File: config.mk
export PLATFORM = ihp-sg13g2
export DESIGN_NAME = dmem_access_ctrl
export DESIGN_NICKNAME = d
export VERILOG_FILES = /design/src/rtl/dmem_access_ctrl_pkg.sv /design/src/rtl/dmem_load_extract.sv /design/src/rtl/dmem_access_ctrl.sv
export SDC_FILE = /design/constraint.sdc
export NUM_CORES = 1
export LEC_CHECK = 0
export BUFFER_PORTS_ARGS = -buffer_cell sg13g2_buf_2
export CORE_MARGIN = 18
export CORE_UTILIZATION = 42
export DETAILED_ROUTE_END_ITERATION = 16
export PLACE_DENSITY_LB_ADDON = 0.1
export SKIP_LAST_GASP = 1
export SYNTH_ARGS = -nofsm -noshare
export SYNTH_HDL_FRONTEND = slang
export SYNTH_SLANG_ARGS = --single-unit
export TNS_END_PERCENT = 50
File: constraint.sdc
create_clock -name clk -period 2.1 [get_ports clk]
set_input_delay 0.21 -clock clk [delete_from_list [all_inputs] [get_ports clk]]
set_output_delay 0.21 -clock clk [all_outputs]
set_load 0.005 [all_outputs]
File: src/rtl/dmem_access_ctrl_pkg.sv
// Shared definitions for the data-memory access path: RV32I width codes,
// controller states and the byte-lane helper functions.
package dmem_access_ctrl_pkg;

    localparam int NUM_LANES = 4;
    localparam int LANE_W    = 8;

    localparam logic [2:0] F3_B  = 3'b000;
    localparam logic [2:0] F3_H  = 3'b001;
    localparam logic [2:0] F3_W  = 3'b010;
    localparam logic [2:0] F3_BU = 3'b100;
    localparam logic [2:0] F3_HU = 3'b101;

    typedef enum logic [1:0] {
        ST_IDLE   = 2'd0,
        ST_ACCESS = 2'd1,
        ST_WAIT   = 2'd2,
        ST_RESP   = 2'd3
    } state_e;

    typedef struct packed {
        logic        we;
        logic [2:0]  funct3;
        logic [31:0] wdata;
    } req_t;

    // funct3[1:0] is the access size (B/H/W); funct3[2] selects unsigned loads.
    function automatic logic access_err(input logic we, input logic [2:0] f3,
                                        input logic [1:0] off);
        logic illegal;
        logic misalign;
        illegal  = (f3 == 3'b011) || (f3[2:1] == 2'b11) || (we && f3[2]);
        misalign = ((f3[1:0] == 2'b01) && off[0]) ||
                   ((f3[1:0] == 2'b10) && (off != 2'b00));
        return illegal || misalign;
    endfunction

    function automatic logic [NUM_LANES-1:0] byte_mask(input logic [2:0] f3,
                                                       input logic [1:0] off);
        case (f3[1:0])
            2'b00:   return 4'b0001 << off;
            2'b01:   return 4'b0011 << {off[1], 1'b0};
            default: return 4'b1111;
        endcase
    endfunction

    function automatic logic [31:0] store_data(input logic [2:0] f3,
                                               input logic [31:0] wd);
        case (f3[1:0])
            2'b00:   return {4{wd[7:0]}};
            2'b01:   return {2{wd[15:0]}};
            default: return wd;
        endcase
    endfunction

endpackage

File: src/rtl/dmem_load_extract.sv
// Aligns the assembled bank word to the addressed byte and applies the
// RV32I load width and sign/zero extension.
module dmem_load_extract
    import dmem_access_ctrl_pkg::*;
(
    input  logic [2:0]  funct3,
    input  logic [1:0]  boff,
    input  logic [31:0] word,
    output logic [31:0] result
);

    logic [31:0] s;

    always_comb begin
        s = word >> {boff, 3'b000};
        case (funct3)
            F3_B:    result = {{24{s[7]}}, s[7:0]};
            F3_BU:   result = {24'h0, s[7:0]};
            F3_H:    result = {{16{s[15]}}, s[15:0]};
            F3_HU:   result = {16'h0, s[15:0]};
            default: result = s;
        endcase
    end

endmodule

File: src/rtl/dmem_access_ctrl.sv
// Single-outstanding load/store sequencer onto four byte-wide data banks.
// Bank outputs depend only on state and latched request fields.
module dmem_access_ctrl
    import dmem_access_ctrl_pkg::*;
#(
    parameter int ADDR_W = 12,
    parameter int RD_LAT = 1
) (
    input  logic              clk,
    input  logic              rst_n,
    input  logic              req_valid,
    output logic              req_ready,
    input  logic              req_we,
    input  logic [2:0]        req_funct3,
    input  logic [ADDR_W-1:0] req_addr,
    input  logic [31:0]       req_wdata,
    output logic              rsp_valid,
    output logic              rsp_err,
    output logic [31:0]       rsp_rdata,
    output logic [ADDR_W-3:0] bank_addr,
    output logic [3:0]        bank_en,
    output logic [3:0]        bank_we,
    output logic [31:0]       bank_wdata,
    input  logic [31:0]       bank_rdata
);

    localparam int CNT_W = 2;

    state_e            state, state_nxt;
    req_t              req_q;
    logic [ADDR_W-1:0] addr_q;
    logic [CNT_W-1:0]  cnt, cnt_nxt;
    logic              accept;
    logic              req_err;
    logic [3:0]        mask;
    logic [31:0]       ld_word;

    assign accept  = req_valid && (state == ST_IDLE);
    assign req_err = access_err(req_we, req_funct3, req_addr[1:0]);
    assign mask    = byte_mask(req_q.funct3, addr_q[1:0]);

    dmem_load_extract u_extract (
        .funct3 (req_q.funct3),
        .boff   (addr_q[1:0]),
        .word   (bank_rdata),
        .result (ld_word)
    );

    always_ff @(posedge clk or negedge rst_n) begin
        if (!rst_n) begin
            state <= ST_IDLE;
            cnt   <= '0;
        end else begin
            state <= state_nxt;
            cnt   <= cnt_nxt;
        end
    end

    always_comb begin
        state_nxt  = state;
        cnt_nxt    = cnt;
        req_ready  = 1'b0;
        rsp_valid  = 1'b0;
        bank_en    = 4'b0000;
        bank_we    = 4'b0000;
        case (state)
            ST_IDLE: begin
                req_ready = 1'b1;
                if (accept)
                    state_nxt = req_err ? ST_RESP : ST_ACCESS;
            end
            ST_ACCESS: begin
                if (req_q.we) begin
                    bank_en   = mask;
                    bank_we   = mask;
                    state_nxt = ST_RESP;
                end else begin
                    bank_en   = 4'b1111;
                    cnt_nxt   = CNT_W'(RD_LAT - 1);
                    state_nxt = ST_WAIT;
                end
            end
            ST_WAIT: begin
                if (cnt == '0)
                    state_nxt = ST_RESP;
                else
                    cnt_nxt = cnt - 1'b1;
            end
            ST_RESP: begin
                rsp_valid = 1'b1;
                state_nxt = ST_IDLE;
            end
            default: state_nxt = ST_IDLE;
        endcase
    end

    // Response fields are cleared on accept so stores and errors report zero data.
    always_ff @(posedge clk or negedge rst_n) begin
        if (!rst_n) begin
            req_q     <= '0;
            addr_q    <= '0;
            rsp_err   <= 1'b0;
            rsp_rdata <= '0;
        end else begin
            if (accept) begin
                req_q     <= '{we: req_we, funct3: req_funct3, wdata: req_wdata};
                addr_q    <= req_addr;
                rsp_err   <= req_err;
                rsp_rdata <= '0;
            end
            if ((state == ST_WAIT) && (cnt == '0))
                rsp_rdata <= ld_word;
        end
    end

    assign bank_addr  = addr_q[ADDR_W-1:2];
    assign bank_wdata = store_data(req_q.funct3, req_q.wdata);

endmodule

### Word-level counts from Yosys, hierarchy flattened

Cells that the tools add are included.

| storage, ports and cells | value |
|---|---|
| logic and storage cells | 64 |
| input port bits | 83 |
| output and inout bits | 85 |
| register bits | 85 |

| operators by class | value |
|---|---|
| reduce and logical (&&, ||, !) cells | 18 |
| eq/ne operators | 15 |
| multiplexer cells | 19 |
| $add $sub $neg | 1 |
| shift operators | 3 |

Operator list:

| kind | count |
|---|---|
| $pmux W32 S4 | 1 |
| $mux W32 | 2 |
| $pmux W32 S2 | 1 |
| $shr A32 B5 Y32 | 1 |
| $mux W4 | 4 |
| $mux W2 | 5 |
| $eq A2 B2 Y1 const B | 4 |
| $ne A2 B2 Y1 const B | 4 |
| $pmux W2 S4 | 1 |
| $pmux W4 S2 | 1 |
| $eq A2 B1 Y1 const B | 3 |
| $eq A3 B3 Y1 const B | 2 |
| $logic_not A2 Y1 | 3 |
| $reduce_bool A2 Y1 | 3 |
| $logic_and A1 B1 Y1 | 5 |
| $logic_or A1 B1 Y1 | 4 |
| $pmux W2 S2 | 1 |
| $shl A1 B2 Y4 const A | 1 |
| $shl A2 B2 Y4 const A | 1 |
| $eq A3 B1 Y1 const B | 1 |
| $eq A3 B2 Y1 const B | 1 |
| $logic_not A3 Y1 | 1 |
| $mux W1 | 3 |
| $reduce_and A3 Y1 | 1 |
| other kinds (2) | 2 |

### Logic depth before layout (Yosys ltp)

Gate-level depths: netlist (run 1).

| depth | value |
|---|---|
| depth in word-level cells | 7 |
| mapped depth | 8 |
| gate-level depth less buffers | 5 |

### Hierarchy

A second synthesis (run 1) with hierarchy kept.

| second synthesis, totals | value |
|---|---|
| cell total of the unflattened synthesis | 486 |
| area total of the unflattened synthesis | 8747.2 sq um |

By module, submodules not included:

| module | cells an instance | area each (sq um) | times used | sequential area each (sq um) |
|---|---|---|---|---|
| dmem_access_ctrl | 357 | 7466.3 | 1 | 4164.0 |
| dmem_load_extract | 129 | 1280.9 | 1 | 0.0 |

### Worst setup path before layout (run 1)

Ideal clock, no wire load.

| timing path | value |
|---|---|
| path kind | register -> register |
| start point | register cnt[0] |
| end point | register rsp_rdata[21] |
| required time | 1980 ps |
| slack | 1087 ps |
| stages on the path, launching flop included | 8 |
| period minus slack after synthesis | 1013 ps |
| buffers on the path | 3 |
| library setup time | 120 ps |
| arrival | 893 ps |
| cell sequence | dfrbpq_1 nand2b_2 or3_1 buf_4 or4_1 buf_8 buf_16 nand3_1 |

| between the ends | value |
|---|---|
| longest elaborated chain between the ends | 3 |
| elaborated cells on any way between the ends | 4 |
| those cells by class | mux (1); reduce/logical (3) |

Ends and longest elaborated chain:

| element | line | text |
|---|---|---|
| start, declared | dmem_access_ctrl.sv:32 | `logic [CNT_W-1:0] cnt, cnt_nxt;` |
| start signal, assigned | dmem_access_ctrl.sv:55 | `cnt <= cnt_nxt;` |
| $logic_not A2 Y1 * | dmem_access_ctrl.sv:111 | `if ((state == ST_WAIT) && (cnt == '0))` |
| $logic_and A1 B1 Y1 * | dmem_access_ctrl.sv:111 |  |
| $mux W32 or $reduce_bool A2 Y1 (tied branches) | - |  |
| end signal, assigned | dmem_access_ctrl.sv:112 | `rsp_rdata <= ld_word;` |
| end, declared | dmem_access_ctrl.sv:19 | `output logic [31:0] rsp_rdata,` |

Mark *: on every way between the ends. The rest lies on a longest branch, timed or not.
A chain may end at the register's enable or synchronous reset.

### Final worst setup path (run 1)

| timing path | value |
|---|---|
| start point | register req_q[33] in the netlist's numbering |
| end point | output bank_wdata[8] |

| between the ends | value |
|---|---|
| longest elaborated chain between the ends | 2 |
| elaborated cells on any way between the ends | 3 |
| those cells by class | eq/ne (1); mux (1); reduce/logical (1) |

Ends and longest elaborated chain:

| element | line | text |
|---|---|---|
| start, declared | dmem_access_ctrl.sv:30 | `req_t req_q;` |
| start signal, assigned | dmem_access_ctrl.sv:106 | `req_q <= '{we: req_we, funct3: req_funct3, wdata: req_wdata};` |
| $eq A2 B1 Y1 or $logic_not A2 Y1 (tied branches) | dmem_access_ctrl_pkg.sv:49 | `case (f3[1:0])` |
| $pmux W32 S2 * | dmem_access_ctrl_pkg.sv:49 |  |
| end, declared | dmem_access_ctrl.sv:23 | `output logic [31:0] bank_wdata,` |

Marked as above.

==> summary.md, run 1 <==
| Metric | Value |
|---|---|
| Gr usage total | `8.45%` |
| Fill cell count | `1,078` |
| Area leader, netlist | `dfrbpq_1` |
| Post-synthesis simple-gate area fraction | `19.3%` |
| RSZ-0062 raised after global routing | `no` |
| Main combinational cell family by area after synthesis | `simple AND/OR/NAND/NOR gates` |
| Initial core utilization | `43.4%` |
| First-pass GRT wire length | `29.6 mm` |
| Core area | `0.0191 sq mm` |
| Post-synthesis compound-gate area fraction | `6.44%` |
| Tap cells | `0` |
| Worst endpoint required time | `1890 ps` |
| Max Cap Viol | `0` |
| Max Slew Vio Count | `0` |
| Root buffer cell | `buf_8` |
| Die Span X | `176 um` |
| Total Power | `8.05 mW` |
| DRC | `0` |
| Worst-path clk slew | `30 ps` |
| CTS hold repair buffers | `0` |
| Post-DRT Antenna Nets | `0` |
| Post-synth top cells | `dfrbpq_1, nand3_1, mux2_1, nand2_1, buf_1` |
| Routed wire length | `19.6 mm` |
| Comb pwr share | `34.8%` |
| Post-Syn Instances | `463` |
| Metal3 GRT Util | `13.8%` |
| CP Max Fanout | `8` |
| Placement row count | `36` |
| Vias | `3,884` |
| Synth warnings | `1` |
| Number of global-route vias before repair | `4,216` |
| Via/cell ratio | `5.88` |
| Area contributors post-synth | `dfrbpq_1, mux2_1, nand3_1, a21oi_1, nand2_1` |
| Maximum vdd drop | `0.00849 V` |
| Setup TNS | `0 ps` |
| Seq/Total Area, Yosys | `50.3%` |
| Detail Placement HPWL | `15.9 mm` |
| H-tree depth | `4` |
| Area share of the largest cell type after synthesis | `50.3%` |
| Register area | `0.00416 sq mm` |
| TritonCTS buffer count | `17` |
| Peak-usage layer in the global routing report | `Metal2` |
| Fin. Hold Viols | `0` |
| Area Growth Syn to Fin | `26.6%` |
| Post-CTS Resized | `0` |
| Synth Net Count | `546` |
| Hold Crit Depth | `2` |
| Worst EP arrival | `1400 ps` |
| Crit path kind | `reg2out` |
| Xor/xnor share of the synthesized area | `0%` |
| Crit start category | `register` |
| Clk buf depth | `2` |
| Die H | `176 um` |
| Relative slew slack | `84.9%` |
| Die area | `0.0311 sq mm` |
| Switching pwr | `2.19 mW` |
| DRT Pass-1 Iters | `4` |
| FF-to-FF path depth | `7` |
| Metal4 Resource Use GR | `0.203%` |
| Leakage power total | `606 nW` |
| Hold crit path type | `in2reg` |
| Clock power share | `21.1%` |
| Fin nets | `735` |
| GRT overflow | `0` |
| Failing checks | `max-fanout violations` |
| Power Dens Cells | `767 mW/mm^2` |
| GP Congestion | `0.559` |
| Top FF cell, synth | `dfrbpq_1` |
| Area of the multi-input gates | `0.00351 sq mm` |
| Setup Skew | `4.22 ps` |
| DR WL/cell | `29.7 um` |
| Fraction of power consumed by sequential logic | `44.1%` |
| Initial DRC Count | `162` |
| Net Sw Frac | `27.3%` |
| Internal | `5.85 mW` |
| Mapped cell area | `0.00828 sq mm` |
| CTS Sinks | `85` |
| Fmax | `0.621 GHz` |
| Mean Syn Cell Area | `17.9 sq um` |
| Worst reg-to-reg setup slack | `630 ps` |
| Crit path capture type | `primary output` |
| Share of layout cells above drive strength 1 | `28.7%` |
| N_diodes | `0` |
| Largest net degree at the start of global routing | `17` |
| Worst-Skew Late Latency | `290 ps` |
| # IOs | `168` |
| Setup violations, final | `0` |
| Initial antenna violation count | `0` |
| Setup Fix Bufs, Post-CTS | `0` |
| Actual slew at the worst max-slew pin | `380 ps` |
| Tcrit/Tclk final | `76.7%` |
| PortBufs | `167` |
| CTS tree | `built` |
| Register bit total from synthesis | `85` |
| Post-synthesis cell type count | `28` |
| Multiplexer share of the synthesized area | `16.7%` |
| Status | `finished with violations` |
| Max-fanout violation count | `1` |
| Metal2 usage | `20.5%` |
| Fin crit period | `1610 ps` |
layout make-up:
| type | instances | share of cell area (%) |
|---|---|---|
| multi-input combinational | 314 | 33.5 |
| sequential | 85 | 39.7 |
| clock buffer | 17 | 7.15 |
| inverter | 7 | 0.381 |
| timing repair buffer | 227 | 18.7 |
| clock inverter | 11 | 0.571 |
sequential cells by signal, summed over array words and instances (netlist names):
signal     cells
rsp_err        1
addr_q        12
state          2
cnt            2
rsp_rdata     32
req_q         36
power by group through the flow:
stage	clock network, mW	logic [mW]	registers, mW
after floorplan	0	1.91	3.45
after global placement	0	2.81	3.57
after detailed placement	0	2.83	3.58
after CTS	1.73	2.84	3.57
after global routing	1.79	3.12	3.63
final	1.70	2.80	3.55
worst max-delay path: stages (launching register included):
cell and delay (ps):
dfrbpq_1 240, buf_1 190, nor2_2 90, buf_1 270, mux2_1 240, buf_2 80
logic make-up (layout without fill, tap and decap cells):
kind of cell           Yosys count  in the layout
multiplexers                    75             75
AND/OR/NAND/NOR                182            182
flip-flops                      85             85
buffers and inverters           64            262
AO/OA/AOI/OAI                   57             57
metal layers:
layer   share of wire [%]  routed length (um)  vias to the layer above
Metal5                  0                   0                        -
Metal4                1.2                 233                        0
Metal3                 46                9030                       41
Metal2                 53               10300                     1793
Metal1                  -                   -                     2050
per-stage QoR:
step | hold WS [ps] | setup WS, ps | cell area, sq um | util [%] | std cells
after floorplan | 275 | 1090 | 8280 | - | 463
after global placement | 284 | 691 | 9680 | 50.7 | 633
after detailed placement | 283 | 625 | 9680 | 50.7 | 633
after CTS | 88.2 | 458 | 10500 | 55.0 | 661
after global routing | 78.2 | 363 | 10500 | 55.0 | 661
final | 107 | 489 | 10500 | 55.0 | 661
path summary, 6_finish.rpt:
check / start / end
worst max-delay path: req_q[33]$_DFFE_PN0P_ / bank_wdata[8]
worst min-delay path: req_addr[8] / addr_q[8]$_DFFE_PN0P_
worst max register to register: addr_q[0]$_DFFE_PN0P_ / rsp_rdata[28]$_DFFE_PN0P_
worst min register to register: rsp_rdata[1]$_DFFE_PN0P_ / rsp_rdata[1]$_DFFE_PN0P_
max in group asynchronous: rst_n / rsp_rdata[2]$_DFFE_PN0P_
min in group asynchronous: rst_n / req_q[31]$_DFFE_PN0P_
cell usage in the layout (no fill, tap or decap), types with 2 or more instances in the layout:
master,n
a21oi_1,33
buf_1,58
nand3_1,85
o21ai_1,19
buf_2,167
buf_4,2
a22oi_1,3
nand2b_1,21
or2_1,10
nor2_1,8
inv_1,17
dfrbpq_1,85
mux2_1,74
and2_1,10
nand2_1,37
buf_16,16
a221oi_1,2
nor2b_1,4
Power figures use the tool's default switching activity.
==> run 2, diff against run 1 <==
--- a/config.mk
+++ b/config.mk
@@ -5,6 +5,7 @@
 export SDC_FILE = /design/constraint.sdc
 export NUM_CORES = 1
 export LEC_CHECK = 0
+export ABC_AREA = 1
 export BUFFER_PORTS_ARGS = -buffer_cell sg13g2_buf_2
 export CORE_MARGIN = 18
 export CORE_UTILIZATION = 42
==> constraint.sdc (replaced) <==
create_clock -name clk -period 1.46 [get_ports clk]
set_input_delay 0.146 -clock clk [delete_from_list [all_inputs] [get_ports clk]]
set_output_delay 0.146 -clock clk [all_outputs]
set_load 0.005 [all_outputs]
==> summary.md, run 2 <==
| Metric | Value |
|---|---|
| Hold crit path type | `in2reg` |
| Critical path depth | `6 (+1)` |
| Post-synth top cells | `nand2_1, dfrbpq_1, o21ai_1, mux2_1, nand3_1` |
| Max FFs per register | `36 (unchanged)` |
| Placed cell area | `0.00981 sq mm (+1.4%)` |
| Most frequent cells in the layout | `buf_2, nand2_1, dfrbpq_1, inv_1, buf_1` |
| Area Growth Syn to Fin | `28.6%` |
| Placement row count | `36 (unchanged)` |
| H-tree depth | `4 (unchanged)` |
| Worst endpoint required time | `1310 ps (-580 ps)` |
| Reg2reg start | `addr_q[0]$_DFFE_PN0P_` |
| Worst EP arrival | `1230 ps (-170 ps)` |
| CP cell instances | `inv_1 -> buf_1 -> buf_2 -> nor2_2 -> o21ai_1 -> buf_2` |
| Core area | `0.0190 sq mm (-0.34%)` |
| Tcrit/Tclk final | `94.3%` |
| Die Span X | `176 um (about the same)` |
| Area contributors post-synth | `dfrbpq_1, nand2_1, mux2_1, o21ai_1, nand3_1` |
| Worst-path clk slew | `30 ps (about the same)` |
| Most common cell in the netlist | `nand2_1` |
| Root buffer cell | `buf_8` |
| Status | `finished with violations` |
| CP Launch Point | `addr_q[0]$_DFFE_PN0P_` |
| Synth Net Count | `614 (+12%)` |
| Area of the multi-input gates | `0.00338 sq mm (-3.8%)` |
| Vias | `4,009 (+3.2%)` |
| Area share of the largest cell type after synthesis | `50.4% (+0.078 points)` |
| Initial antenna violation count | `0 (unchanged)` |
| GRT overflow | `0 (unchanged)` |
| Final Instance Area | `0.0106 sq mm (+1.4%)` |
| Metal3 GRT Util | `14.3% (+0.46 points)` |
| Crit path capture type | `primary output` |
| Fin crit period | `1380 ps` |
| Clk buf depth | `2 (unchanged)` |
| N_diodes | `0 (unchanged)` |
| Post-synthesis cell type count | `21 (-25%)` |
| Pre-CTS WS | `186 ps (-439 ps)` |
| CP Max Fanout | `8 (unchanged)` |
| Most frequent CP cell | `buf_2` |
| Max Slew Vio Count | `0 (unchanged)` |
| Seq/Total Area, Yosys | `50.4% (+0.078 points)` |
| RSZ-0062 raised after global routing | `yes` |
| Setup Skew | `5.39 ps (+1.17 ps)` |
| Gr usage total | `8.52% (+0.064 points)` |
| Metal4 Resource Use GR | `0.117% (-0.087 points)` |
| Maximum vdd drop | `0.0163 V (+92%)` |
| TritonCTS buffer count | `17 (unchanged)` |
| CTS tree | `built` |
| Hold Worst Slack | `35.6 ps (-71.8 ps)` |
| Mean Syn Cell Area | `15.6 sq um (-13%)` |
| Metal2 usage | `20.3% (-0.21 points)` |
| GP Congestion | `0.565 (+0.97%)` |
| Actual slew at the worst max-slew pin | `247 ps (-132 ps)` |
| Area leader, netlist | `dfrbpq_1` |
| DRC | `0 (unchanged)` |
| Worst reg-to-reg setup slack | `170 ps (-460 ps)` |
| Crit path kind | `reg2out` |
| Fin nets | `811 (+10%)` |
| DR WL/cell | `26.7 um (-9.9%)` |
| Share of layout cells above drive strength 1 | `29.7% (+0.97 points)` |
| Die H | `176 um (about the same)` |
| Worst-Skew Late Latency | `290 ps (about the same)` |
| Mapped cell area | `0.00827 sq mm (-0.15%)` |
| Crit path buf inv count | `4 (+1)` |
| Final instance count without filler cells | `737 (+11%)` |
| # IOs | `168 (unchanged)` |
| Commonest non-fill, non-tap cell in the layout | `buf_2` |
| Largest registers | `req_q: 36 flops, rsp_rdata: 32 flops, addr_q: 12 flops` |
| Initial DRC Count | `137 (-15%)` |
| Register bit total from synthesis | `85 (unchanged)` |
| DRT Pass-1 Iters | `4 (unchanged)` |
| Initial core utilization | `43.5% (+0.082 points)` |
| Cell family with most CP delay | `buffers and inverters` |
| Worst Setup EP | `bank_en[2]` |
| Slowest cell on the critical path | `dfrbpq_1` |
| CTS Sinks | `85 (unchanged)` |
| R2R Path End | `rsp_rdata[14]$_DFFE_PN0P_` |
| Tap cells | `0 (unchanged)` |
| Peak-usage layer in the global routing report | `Metal2` |
| FF-to-FF path depth | `10 (+3)` |
| Leakage power total | `592 nW (-2.3%)` |
| Setup Fix Bufs, Post-CTS | `0 (unchanged)` |
| Setup violations, final | `0 (unchanged)` |
| Post-Syn Instances | `531 (+15%)` |
| First-pass GRT wire length | `29.7 mm (+0.39%)` |
| Relative slew slack | `90.1% (+5.3 points)` |
| Largest net degree at the start of global routing | `17 (unchanged)` |
| Register area | `0.00416 sq mm (unchanged)` |
| Cell Count Post-Placement | `709 (+12%)` |
| Routed wire length | `19.7 mm (+0.47%)` |
| Failing checks | `max-fanout violations` |
| Top FF cell, synth | `dfrbpq_1` |
| Number of global-route vias before repair | `4,389 (+4.1%)` |
| Max Cap Viol | `0 (unchanged)` |
| Die area | `0.0311 sq mm (-0.12%)` |
| Post-DRT Antenna Nets | `0 (unchanged)` |
| Fill cell count | `1,088 (+0.93%)` |
| Power Dens Cells | `1070 mW/mm^2 (+39%)` |
| Fmax | `0.726 GHz` |
| Crit start category | `register` |
| Fin. Hold Viols | `0 (unchanged)` |
| Via/cell ratio | `5.44 (-7.4%)` |
| Detail Placement HPWL | `16.3 mm (+2.7%)` |
| Setup WS post-layout | `83.2 ps (-405 ps)` |
| Synth warnings | `1 (unchanged)` |
| Max-fanout violation count | `1 (unchanged)` |
| Largest register by flop count | `req_q` |
| PortBufs | `167 (unchanged)` |
| Crit path largest cell delay | `270 ps (about the same)` |
-- run 2: cell types whose count changed after synthesis, sizes merged, moves of 11 or more --
cell / change
mux2: -29
nor2: +13
a21oi: -19
nand3: -40
o21ai: +27
buf: -11
inv: +42
nand2: +113
-- run 2: where the power goes --
group          internal [mW]  switching [mW]  total [mW]
Clock                   1.66           0.758        2.42
Combinational           1.85            2.08        3.93
Sequential              4.57           0.419        4.98
Total                   8.07            3.26        11.3
-- run 2: worst reg2reg max path, stage by stage, from the launching register on --
cell	delay (ps)
dfrbpq_1	270
buf_1	180
nand2_1	70
nand2_1	60
nand2_1	50
nand2_1	70
nand2_2	120
buf_1	170
nand2_1	70
nand2_1	60
o21ai_1	50
-- run 2: repair_timing --
action	CTS	global route
pin swaps	0	0
gates resized for setup	1	2
setup endpoints to repair	1	8
hold buffers	0	0
-- run 2: area by class of cell --
cell class | count | share of cell area [%]
flip-flops and latches | 85 | 39.2
clock inverters | 11 | 0.563
repair buffers | 224 | 18.7
multi-input cells | 351 | 31.8
clock buffers | 17 | 7.05
inverters | 49 | 2.70
-- run 2: stage by stage --
| stage | total power [mW] | util (%) | setup TNS (ps) |
|---|---|---|---|
| 6_report | 11.3 | 55.9 | 0 |
| 5_1_grt | 12.0 | 55.9 | -10.9 |
| 4_1_cts | 11.4 | 55.9 | 0 |
| 3_5_place_dp | 8.97 | 51.6 | 0 |
| 3_3_place_gp | 8.90 | 51.6 | 0 |
| 2_1_floorplan | 7.38 | - | 0 |
-- run 2: kinds of logic (layout without fill, tap and decap cells) --
family	Yosys count	count (layout)	synth area share (%)
simple gates	237	237	23.1
buf+inv	95	301	8.84
mux	45	45	9.88
compound gates	69	69	7.81
flops	85	85	50.4
-- run 2: layer usage --
| metal | routed length (um) | part of all wire, % |
|---|---|---|
| Metal2 | 10200 | 52 |
| Metal3 | 9260 | 47 |
| Metal4 | 204 | 1.0 |
| Metal5 | 0 | 0 |
-- run 2: worst min-delay path by stage --
stage	start	to	slack [ps]	cells after the start
6_report	req_wdata[15]	req_q[15]$_DFFE_PN0P_	40	3
5_1_grt	req_wdata[11]	req_q[11]$_DFFE_PN0P_	2	3
4_1_cts	req_wdata[15]	req_q[15]$_DFFE_PN0P_	20	3
3_5_place_dp	rsp_rdata[17]$_DFFE_PN0P_	rsp_rdata[17]$_DFFE_PN0P_	280	2
3_3_place_gp	rsp_rdata[28]$_DFFE_PN0P_	rsp_rdata[28]$_DFFE_PN0P_	280	2
2_1_floorplan	rst_n	addr_q[0]$_DFFE_PN0P_	240	0
==> run 3, diff against run 2 <==
==> constraint.sdc (replaced) <==
create_clock -name clk -period 1.46 [get_ports clk]
set_input_delay 0.146 -clock clk [delete_from_list [all_inputs] [get_ports clk]]
set_output_delay 0.146 -clock clk [all_outputs]
set_load 0.01 [all_outputs]
==> summary.md, run 3 (same netlist as run 2, synthesis figures left out) <==
| Metric | Value |
|---|---|
| Vias | `4,055 (+1.1%)` |
| Fmax | `0.735 GHz (+1.2%)` |
| Core area | `0.0190 sq mm (unchanged)` |
| Worst-path clk slew | `30 ps (about the same)` |
| Crit path kind | `reg2out` |
| Worst EP arrival | `1220 ps (about the same)` |
| Total Power | `11.5 mW (+1.7%)` |
| Fin. Hold Viols | `0 (unchanged)` |
| CTS Sinks | `85 (unchanged)` |
| Actual slew at the worst max-slew pin | `257 ps (+9.70 ps)` |
| Area Growth Syn to Fin | `28.0%` |
| Maximum vdd drop | `0.0586 V (+260%)` |
| Number of global-route vias before repair | `4,408 (+0.43%)` |
| Setup WS post-layout | `98.9 ps (+15.7 ps)` |
| Pre-CTS WS | `186 ps (-0.173 ps)` |
| CTS tree | `built` |
| Layout Utilization | `55.7% (-0.25 points)` |
| # IOs | `168 (unchanged)` |
| Setup Skew | `3.03 ps (-2.36 ps)` |
| Max Slew Vio Count | `0 (unchanged)` |
| RSZ-0062 raised after global routing | `no` |
| Hold Crit Depth | `3 (unchanged)` |
| Cell Count Post-Placement | `706 (-0.42%)` |
| Die H | `176 um (unchanged)` |
| Clk buf depth | `2 (unchanged)` |
| Routed wire length | `19.6 mm (-0.70%)` |
| Largest register by flop count | `req_q` |
| GP Congestion | `0.564 (about the same)` |
| Tcrit/Tclk final | `93.2% (-1.1 points)` |
| Metal2 WL | `10.0 mm (-1.8%)` |
| Max FFs per register | `36 (unchanged)` |
| CP cell instances | `nor2_2 -> buf_1 -> inv_2 -> nor2_1 -> o21ai_1 -> buf_2` |
| FF-to-FF path depth | `9 (-1)` |
| Die area | `0.0311 sq mm (unchanged)` |
| Register area | `0.00417 sq mm (about the same)` |
| Fin crit period | `1360 ps (-15.7 ps)` |
| Most frequent cells in the layout | `buf_2, nand2_1, dfrbpq_1, inv_1, buf_1` |
| Final instance count without filler cells | `737 (unchanged)` |
| Slowest cell on the critical path | `dfrbpq_1` |
| Status | `finished with violations` |
| Initial antenna violation count | `0 (unchanged)` |
| First-pass GRT wire length | `29.6 mm (-0.24%)` |
| Final Instance Area | `0.0106 sq mm (-0.44%)` |
| PortBufs | `167 (unchanged)` |
| Root buffer cell | `buf_8` |
| Initial DRC Count | `146 (+6.6%)` |
| Commonest non-fill, non-tap cell in the layout | `buf_2` |
| Failing checks | `max-fanout violations` |
| GRT overflow | `0 (unchanged)` |
| Die Span X | `176 um (unchanged)` |
| DRC | `0 (unchanged)` |
| Relative slew slack | `89.8% (-0.39 points)` |
| Largest registers | `req_q: 36 flops, rsp_rdata: 32 flops, addr_q: 12 flops` |
| Power Dens Cells | `1090 mW/mm^2 (+2.2%)` |
| CP Max Fanout | `8 (unchanged)` |
| Metal3 wire length | `9.26 mm (about the same)` |
| Gr usage total | `8.52% (about the same)` |
| Placement row count | `36 (unchanged)` |
| Crit start category | `register` |
| DRT Pass-1 Iters | `5 (+1)` |
| CTS hold repair buffers | `0 (unchanged)` |
| Worst-Skew Late Latency | `290 ps (about the same)` |
| Area of the multi-input gates | `0.00338 sq mm (unchanged)` |
| Crit path largest cell delay | `260 ps (about the same)` |
| Hold crit path type | `in2reg` |
| Detail Route Metal4 WL | `248 um (+22%)` |
| TritonCTS buffer count | `17 (unchanged)` |
| DR WL/cell | `26.5 um (-0.70%)` |
| Initial core utilization | `43.5% (unchanged)` |
| Max-fanout violation count | `1 (unchanged)` |
| Largest net degree at the start of global routing | `17 (unchanged)` |
| N_diodes | `0 (unchanged)` |
| Tap cells | `0 (unchanged)` |
| Via/cell ratio | `5.50 (+1.1%)` |
| Max Cap Viol | `0 (unchanged)` |
| Hold Worst Slack | `34.0 ps (-1.62 ps)` |
| Worst endpoint required time | `1310 ps (about the same)` |
| Fin nets | `811 (unchanged)` |
| Placed cell area | `0.00974 sq mm (-0.74%)` |
| Post-DRT Antenna Nets | `0 (unchanged)` |
| Crit path capture type | `primary output` |
| Fill cell count | `1,066 (-2.0%)` |
| Leakage power total | `599 nW (+1.2%)` |
| Setup TNS | `0 ps (unchanged)` |
| H-tree depth | `4 (unchanged)` |
| Setup violations, final | `0 (unchanged)` |
| Share of layout cells above drive strength 1 | `29.6% (-0.14 points)` |
| Detail Placement HPWL | `16.1 mm (-0.87%)` |
[run 3: cell types whose count changed in the layout (fill, tap and decap cells not counted), moves of 2 or more]
cell	delta
buf_4	-3
buf_1	+3
buf_2	+2
buf_8	-2
[run 3: final timing paths]
path                                                 from                        end  slack (ps)
max in group asynchronous                           rst_n  rsp_rdata[18]$_DFFE_PN0P_         850
worst min register to register  rsp_rdata[20]$_DFFE_PN0P_  rsp_rdata[20]$_DFFE_PN0P_         290
worst min-delay path                        req_wdata[11]      req_q[11]$_DFFE_PN0P_          30
min in group asynchronous                           rst_n      req_q[31]$_DFFE_PN0P_         220
worst max register to register      req_q[33]$_DFFE_PN0P_  rsp_rdata[10]$_DFFE_PN0P_         190
worst max-delay path                req_q[33]$_DFFE_PN0P_                 bank_en[3]         100
[run 3: critical path, delay by kind of cell (launching register included)]
| family | cells | cell delay [ps] |
|---|---|---|
| buffers and inverters | 3 | 270 |
| AO/OA/AOI/OAI | 1 | 100 |
| AND/OR/NAND/NOR | 2 | 280 |
| flip-flops | 1 | 260 |
[run 3: repair_timing]
action	CTS	global route
pin swaps	0	1
resized for setup	1	4
setup buffers	0	3
setup endpoints to repair	2	8
[run 3: metal layers]
layer	vias to the layer above	global-route usage (%)	part of all wire, %
Metal3	53	14.2	47
Metal4	0	0	1.3
Metal5	-	0	0
Metal2	1832	20.6	51
Metal1	2170	-	-
[run 3: final cells by class]
cell class                      count  share of cell area, %
Sequential cell                    85                   39.4
Multi-Input combinational cell    351                   31.9
Timing Repair Buffer              224                   18.3
Clock buffer                       17                   7.08
Inverter                           49                   2.73
Clock inverter                     11                  0.566
[run 3: power breakdown]
| group | switching [mW] | internal, mW |
|---|---|---|
| combinational | 2.27 | 1.84 |
| clock | 0.766 | 1.66 |
| sequential | 0.427 | 4.57 |
